[src/rtl/sar_search.sv]
// Successive-approximation search: drives guess to an external comparator and resolves A MSB-first.
// Define SAR_SEARCH_EARLY_EXIT_EN to end the search as soon as the comparator reports equality.
module sar_search #(
  parameter int unsigned WIDTH = 4
) (
  input  logic             clk,
  input  logic             rst,
  input  logic             start,
  input  logic             cmp_gt,
  input  logic             cmp_eq,
  input  logic             cmp_lt,
  output logic [WIDTH-1:0] guess,
  output logic             busy,
  output logic             done,
  output logic [WIDTH-1:0] result,
  output logic             err
);

  localparam int unsigned IdxW = $clog2(WIDTH);

  typedef enum logic [1:0] {StIdle, StTry, StDone} state_e;

  state_e            state_q, state_d;
  logic [IdxW-1:0]   idx_q, idx_d, idx_m1;
  logic [WIDTH-1:0]  guess_q, guess_d, result_q, result_d, work;
  logic              busy_q, busy_d, done_q, done_d, err_q, err_d;
  logic              legal;

  assign legal  = (cmp_gt + cmp_eq + cmp_lt) == 2'd1;
  assign idx_m1 = idx_q - IdxW'(1);

  always_comb begin
    state_d  = state_q;
    idx_d    = idx_q;
    guess_d  = guess_q;
    result_d = result_q;
    busy_d   = busy_q;
    done_d   = 1'b0;
    err_d    = err_q;
    // Working value: the trial bit survives unless A is below the guess.
    work     = guess_q;
    if (cmp_lt) work[idx_q] = 1'b0;

    unique case (state_q)
      StIdle: begin
        if (start) begin
          guess_d = {1'b1, {(WIDTH-1){1'b0}}};
          idx_d   = IdxW'(WIDTH-1);
          busy_d  = 1'b1;
          err_d   = 1'b0;
          state_d = StTry;
        end
      end
      StTry: begin
        if (!legal) begin
          result_d = '0;
          err_d    = 1'b1;
          done_d   = 1'b1;
          state_d  = StDone;
`ifdef SAR_SEARCH_EARLY_EXIT_EN
        end else if (cmp_eq) begin
          result_d = guess_q;
          done_d   = 1'b1;
          state_d  = StDone;
`endif
        end else begin
          guess_d = work;
          if (idx_q == '0) begin
            result_d = work;
            done_d   = 1'b1;
            state_d  = StDone;
          end else begin
            guess_d[idx_m1] = 1'b1;
            idx_d           = idx_m1;
          end
        end
      end
      StDone: begin
        busy_d  = 1'b0;
        state_d = StIdle;
      end
      default: state_d = StIdle;
    endcase
  end

  always_ff @(posedge clk) begin
    if (rst) begin
      state_q  <= StIdle;
      idx_q    <= IdxW'(WIDTH-1);
      guess_q  <= '0;
      result_q <= '0;
      busy_q   <= 1'b0;
      done_q   <= 1'b0;
      err_q    <= 1'b0;
    end else begin
      state_q  <= state_d;
      idx_q    <= idx_d;
      guess_q  <= guess_d;
      result_q <= result_d;
      busy_q   <= busy_d;
      done_q   <= done_d;
      err_q    <= err_d;
    end
  end

  assign guess  = guess_q;
  assign busy   = busy_q;
  assign done   = done_q;
  assign result = result_q;
  assign err    = err_q;

endmodule

[config.mk]
export PLATFORM = ihp-sg13g2
export DESIGN_NAME = sar_search
export DESIGN_NICKNAME = d
export VERILOG_FILES = /design/src/rtl/sar_search.sv
export SDC_FILE = /design/constraint.sdc
export NUM_CORES = 1
export LEC_CHECK = 0
export CORE_UTILIZATION = 30
export DETAILED_ROUTE_END_ITERATION = 12
export DONT_BUFFER_PORTS = 1
export PLACE_DENSITY_LB_ADDON = 0.25
export SETUP_SLACK_MARGIN = 0.4
export SYNTH_ARGS = -nofsm -noshare
export SYNTH_HDL_FRONTEND = slang
export SYNTH_SLANG_ARGS = --single-unit
[constraint.sdc]
create_clock -name clk -period 1.2 [get_ports clk]
set_clock_uncertainty 0.05 [all_clocks]
set_input_delay 0.18 -clock clk [delete_from_list [all_inputs] [get_ports clk]]
set_output_delay 0.18 -clock clk [all_outputs]
set_load 0.01 [all_outputs]
==> implementation parameters, run 1 <==
Parameter                              Value

Floorplanning
  Die Wd ... about 100 um
  Floorplan Core Area ... around 4300 um2
  Number of cell rows ... 17
  I/O pin cnt ... 17
  Chip height ... a little over 100 um
  Effective utilization at floorplan ... a little under a third
  Die area ... between 10000 and 15000 um2
  Tap cell instance count ... 0

Synth
  Warning count from the yosys run ... 1
  Post-synthesis area per instance ... 17.03 um2
  Synth area leader ... dfrbpq_1
  Netlist Area Pre-Place ... 1328 um2
  Number of cells produced by synthesis ... approximately 80
  Primary flip-flop cell chosen by synthesis mapping ... dfrbpq_1
  Seq/Total Area, Yosys ... a little under three fifths
  FF+latch count, synth ... 15
  Ranking of synthesized cells by area ... dfrbpq_1 55%, o21ai_1 6.8%, a21o_1 4.8%
  Area fraction of the dominant cell type after synthesis ... roughly 55%
  Number of distinct library cells after synthesis ... 23

Drt
  Detailed-routing iteration count for the pre-antenna-repair pass ... 4
  Post-detailed-route wirelength per cell ... 22.68 um
  DR DRC count ... 0
  Via count of the routed design ... approximately 680
  Final WL ... approximately 2.7 mm
  Drt via density ... ~5.7
  ANT nets after route ... 0
  Initial detailed-routing violation count ... 40

Critical path
  Crit end category ... register
  Critical path, cell by cell ... o21ai_1, a21o_2, buf_2, mux2_1, or2_1
  Top fanout value on the critical path ... 4
  Worst R2R Setup Slack ... approximately 260 ps
  Cell type of the slowest stage on the worst timing path ... dfrbpq_2
  Depth of the most critical reg-to-reg path ... 5
  CP Buf/Inv Count ... 1
  Family of cells with the greatest summed delay on the critical path ... compound AO/OA/AOI/OAI gates
  RR Endpoint ... idx_q[0]
  Largest incremental delay on the critical path ... ~200 ps
  Worst endpoint required time ... ~1200 ps
  Critical Setup Path Class ... register to register
  Arrival time reported for the critical path endpoint ... around 970 ps
  Kind of start point of the critical path ... register
  Launch point of the worst reg-to-reg path ... state_q[0]

Clocking
  CTS tree ... done
  Number of clock buffers inserted by TritonCTS ... 5
  Clock slew seen by the registers of the worst setup and hold paths ... roughly 60 ps
  Maximum buffer depth of the clock tree ... 2
  Library cell used as clock root buffer ... buf_2
  Number of levels in the clock H-tree ... 2
  Clock sink total ... 15
  Worst skew pair latency ... roughly 190 ps

Global route
  Number of antenna violations at the first check in global routing ... 0
  Fraction of Metal4 tracks used by global routing ... 0%
  Largest net degree at the start of global routing ... 9
  Global-route wire length before repair ... about 4.3 mm
  Vias in the first global route ... between 600 and 700
  Global-route Metal3 utilization ... around 5.7%
  GRT Metal2 Usage ... 10.99%
  Global route overflow ... 0
  Overall track demand over capacity in global routing ... between 3 and 4%
  Most used routing layer ... Metal2

Place
  Weighted congestion at the end of routability-driven global placement ... 0.4628
  Placed Cells ... a little over 90
  Final HPWL from detailed placement ... approximately 1.9 mm
  Setup Slack @ Placement ... around 120 ps
  Count of input and output buffers ... 0

Power and ir drop
  Pwr/cell area ... 594.4 nW/um2
  Net Sw Frac ... 18.80%
  Portion of total power attributed to the clock network ... just under 20%
  Cell-internal power ... slightly above 800 uW
  Overall Power ... ~1000 uW
  Relative contribution of sequential cells to total power ... ~70%
  Relative contribution of combinational cells to total power ... around 11%
  Worst vdd rail ir drop ... 3344 uV
  Static leakage power ... ~0.16 uW
  Net Switching ... between 150 and 200 uW

Min path
  Worst hold path cell count ... 1
  Hold endpoint ... idx_q[0]
  Hold Startpoint ... rst
  Min-Delay Path Class ... primary input to register

Timing
  Number of hold violations in the final report ... 0
  Setup-violating endpoint count in the final report ... 0
  Maximum clock frequency ... around 1100 MHz
  Post-route worst setup slack ... around 260 ps
  Number of max-fanout violations in the final report ... 0
  Post-route fraction of the period consumed by the critical path ... around four fifths
  Max transition margin ... approximately 94%
  Minimum clock period after layout ... about 940 ps
  Setup repair after global routing missed its margin ... true
  Final total negative setup slack ... 0 ps
  Fin. max-slew vios ... 0
  Worst Tran Pin Value ... 138.3 ps

Final layout
  Filler cell count in the final layout ... around 270
  Area taken by multi-input logic gates ... between 500 and 600 um2
  Number of nets at the end of the flow ... between 100 and 150
  Area occupied by registers ... 742.1 um2
  Non-Filler Instances ... 120
  Signed area change from the synthesized netlist to the final layout ... 29.51%
  Layout cell share with drive strength beyond 1 ... 24.17%
  Antenna cell count ... 0

Run
  MaxCap Viol Count ... 0

Run status
  Outcome ... completed
logic make-up after synthesis:
kind of cell | Yosys count | share of synthesized area (%)
simple gates | 29 | 19.54
flops | 15 | 55.33
mux | 1 | 1.366
xor+xnor | 1 | 1.093
buf+inv | 9 | 5.055
compound gates | 22 | 17.07
other cells | 1 | 0.5465
cell type report:
class	count	share of cell area, %
tie	15	6.329
clock inverter	1	0.3165
timing repair buffer	23	11.71
multi-input combinational	53	33.23
inverter	8	2.637
clock buffer	5	2.637
sequential	15	43.14
what timing repair did:
item                                    in CTS  in global routing
gates resized for setup                     11                  7
hold buffers                                 1                  1
endpoints found under the setup margin      14                 14
pin swaps                                    8                  6
setup buffers                               13                  6
endpoints found under the hold margin        3                  1
cloned                                       0                  0
worst max path at each step:
| stage | from | cells past startpoint | end |
|---|---|---|---|
| finish | state_q[0] | 5 | idx_q[0] |
| global route | state_q[1] | 6 | guess[3] |
| CTS | state_q[1] | 5 | guess[1] |
| detailed placement | cmp_eq | 6 | result[0] |
| global placement | cmp_gt | 6 | result[3] |
| floorplan | cmp_eq | 6 | idx_q[0] |
synthesized netlist by cell type (all sizes together), types with 2 or more instances:
master,count
a21o,5
a21oi,4
a22oi,2
and2,2
dfrbpq,15
inv,8
nand2,3
nand3,3
nor2,7
nor2b,5
nor3,3
o21ai,10
or2,3
registers in the layout, indices dropped and copies added (netlist names):
signal / cells
busy: 1
done: 1
err: 1
guess: 4
idx_q: 2
result: 4
state_q: 2
placed cells by master, fill, tap and decap left out, types with 3 or more instances in the layout:
| cell | netlist | routed |
|---|---|---|
| tiehi | 1 | 15 |
| buf_1 | 0 | 15 |
| dfrbpq_1 | 15 | 11 |
| o21ai_1 | 10 | 10 |
| buf_2 | 0 | 10 |
| inv_1 | 8 | 8 |
| nor2_1 | 7 | 5 |
| nor2b_1 | 4 | 4 |
| a21o_1 | 5 | 4 |
| dfrbpq_2 | 0 | 4 |
| nand3_1 | 3 | 3 |
| nor3_2 | 0 | 3 |
| a21oi_1 | 4 | 3 |
metrics by stage:
stage	hold slack (ps)	util (%)	cell area (um2)
finish	49.86	40.41	1720
global route	24.67	40.41	1720
CTS	0.1755	38.06	1620
detailed placement	190.7	33.50	1426
global placement	193.3	33.50	1426
floorplan	185.8	-	1435
power by group through the flow:
| stage | Combinational (uW) | Clock (uW) | Sequential [uW] |
|---|---|---|---|
| floorplan | 67.5 | 0 | 711 |
| global placement | 72.2 | 0 | 716 |
| detailed placement | 72.4 | 0 | 716 |
| CTS | 96.6 | 211 | 708 |
| global route | 125 | 232 | 707 |
| finish | 113 | 203 | 706 |
metal layers:
layer   share of wire, %  vias to the layer above  wire length, um
Metal5                 0                        -                0
Metal1                 -                      347                -
Metal3                40                       20             1096
Metal4               3.9                        0              107
Metal2                56                      314             1517
Power figures use the tool's default switching activity.
==> run 2: changes to the inputs <==
- clock period: 1.2 -> 0.8 ns (I/O delays scaled with it)
==> implementation parameters, run 2 (same netlist as run 1, synthesis figures left out) <==
Parameter                              Value

Place
  Placed instance area ... 1579 um2
  Final HPWL from detailed placement ... around 2.0 mm
  Weighted congestion at the end of routability-driven global placement ... between 0.4 and 0.5
  Count of input and output buffers ... 0

Min path
  Min-Delay Path Class ... primary input to register
  Worst hold path cell count ... 1
  Hold endpoint ... guess[1]
  Hold Startpoint ... rst

Global route
  Vias in the first global route ... between 600 and 700
  Largest net degree at the start of global routing ... 8
  Global route overflow ... 0
  Number of antenna violations at the first check in global routing ... 0
  Global-route wire length before repair ... around 4.5 mm
  Overall track demand over capacity in global routing ... 4.101%

Clocking
  Number of clock buffers inserted by TritonCTS ... 5
  Library cell used as clock root buffer ... buf_2
  Maximum buffer depth of the clock tree ... 2
  Clock sink total ... 15
  Clock slew seen by the registers of the worst setup and hold paths ... approximately 50 ps
  Number of levels in the clock H-tree ... 2
  Worst skew pair latency ... between 150 and 200 ps
  CTS tree ... done

Final layout
  Filler cell count in the final layout ... 278
  Layout cell share with drive strength beyond 1 ... between 30 and 40%
  Commonest non-fill, non-tap cell in the layout ... buf_1
  Number of nets at the end of the flow ... around 130
  Antenna cell count ... 0
  Signed area change from the synthesized netlist to the final layout ... 37.84%
  Most used cells in the layout excluding fill and tap cells ... 19 x buf_1, 15 x tiehi, 13 x buf_2, 10 x o21ai_1, 10 x dfrbpq_2
  Cell area after layout ... roughly 1800 um2

Floorplanning
  Number of cell rows ... 17
  Effective utilization at floorplan ... ~31%
  Die Wd ... ~100 um
  Floorplan Core Area ... 4257 um2
  Chip height ... approximately 100 um
  Tap cell instance count ... 0
  I/O pin cnt ... 17
  Die area ... a little over 10000 um2

Critical path
  RR Endpoint ... idx_q[0]
  Critical path, cell by cell ... buf_1, a21o_2, buf_2, mux2_1, or2_1
  Critical Setup Path Class ... register to register
  Start point of the critical path ... state_q[0]
  Kind of start point of the critical path ... register
  Depth of the most critical reg-to-reg path ... 5
  Worst R2R Setup Slack ... -140 ps
  Arrival time reported for the critical path endpoint ... 970 ps
  Launch point of the worst reg-to-reg path ... state_q[0]
  Cell type of the slowest stage on the worst timing path ... dfrbpq_2
  Crit end category ... register
  Top fanout value on the critical path ... 4
  Family of cells with the greatest summed delay on the critical path ... flip-flops
  CP Buf/Inv Count ... 2
  Largest incremental delay on the critical path ... approximately 200 ps
  Worst endpoint required time ... a little over 800 ps

Power and ir drop
  Pwr/cell area ... roughly 870 nW/um2
  Static leakage power ... roughly 0.16 uW
  Worst vdd rail ir drop ... about 4400 uV

Timing
  Max transition margin ... about 95%
  Worst Tran Pin Value ... about 120 ps
  Worst hold margin ... -66.69 ps
  Setup repair after global routing missed its margin ... true
  Post-route worst setup slack ... -138.6 ps
  Fin. max-slew vios ... 0
  Setup-violating endpoint count in the final report ... 11
  Minimum clock period after layout ... roughly 940 ps
  Number of hold violations in the final report ... 5
  Maximum clock frequency ... ~1100 MHz
  Post-route fraction of the period consumed by the critical path ... 117.3%
  Number of max-fanout violations in the final report ... 0

Drt
  Drt via density ... roughly 5.3
  Routed Metal2 length ... between 1.5 and 2 mm
  Length of routed Metal3 wiring ... between 1 and 1.5 mm
  Detailed-routing iteration count for the pre-antenna-repair pass ... 4
  Via count of the routed design ... approximately 700
  ANT nets after route ... 0
  Routed wire length on Metal4 ... 83 um
  DR DRC count ... 0
  Initial detailed-routing violation count ... 35
  Final WL ... 2.708 mm
  Post-detailed-route wirelength per cell ... ~21 um

Run
  MaxCap Viol Count ... 0

Run status
  Outcome ... complete, but fails checks
  Violations in the final reports ... hold timing, setup timing
[run 2: per-stage QoR]
step,std cells,setup WS [ps],setup TNS (ps),utilization (%),power [uW]
floorplan,92,-280.7,-1609,-,1170
global placement,113,-163.2,-1444,37.08,1211
detailed placement,113,-199.7,-1892,37.08,1213
CTS,126,-120.1,-963.2,42.03,1581
global route,128,-199.1,-1983,43.01,1658
finish,128,-138.6,-1124,43.01,1587
[run 2: how the worst max path moves through the flow]
stage               slack, ps         to  depth (start not counted)
finish                   -140   idx_q[0]                          5
global route             -200  result[3]                          5
CTS                      -120  result[3]                          5
detailed placement       -200   idx_q[1]                          6
global placement         -160  result[3]                          5
floorplan                -280   idx_q[0]                          6
[run 2: where the power goes]
part | total [uW] | switching (uW) | internal (uW)
Combinational | 208 | 97.5 | 110
Clock | 319 | 178 | 141
Sequential | 1060 | 17.3 | 1040
[run 2: what timing repair did]
item	CTS	global route
setup endpoints to repair	26	26
setup buffers	6	2
gates resized for setup	26	5
pin swaps	11	10
hold endpoints to repair	5	6
[run 2: final cells by class]
cell class | instances | area, um2 | share of cell area [%]
Sequential cell | 15 | 753.0 | 41.13
Inverter | 8 | 47.17 | 2.577
Clock inverter | 1 | 5.443 | 0.2973
Timing Repair Buffer | 30 | 288.5 | 15.76
Tie cell | 15 | 108.9 | 5.946
Clock buffer | 6 | 52.62 | 2.874
Multi-Input combinational cell | 53 | 575.2 | 31.42
[run 2: layer usage]
| layer | track usage (%) | up-vias | part of all wire (%) |
|---|---|---|---|
| Metal1 | - | 365 | - |
| Metal2 | 11.51 | 296 | 58 |
| Metal3 | 5.712 | 23 | 39 |
| Metal4 | 0 | 0 | 3.1 |
| Metal5 | 0 | - | 0 |
[run 2: worst register-to-register path, stage by stage, from the launching register on]
cell      delay, ps
dfrbpq_2        200
buf_1           100
a21o_2          150
buf_2           100
mux2_1          150
or2_1            90
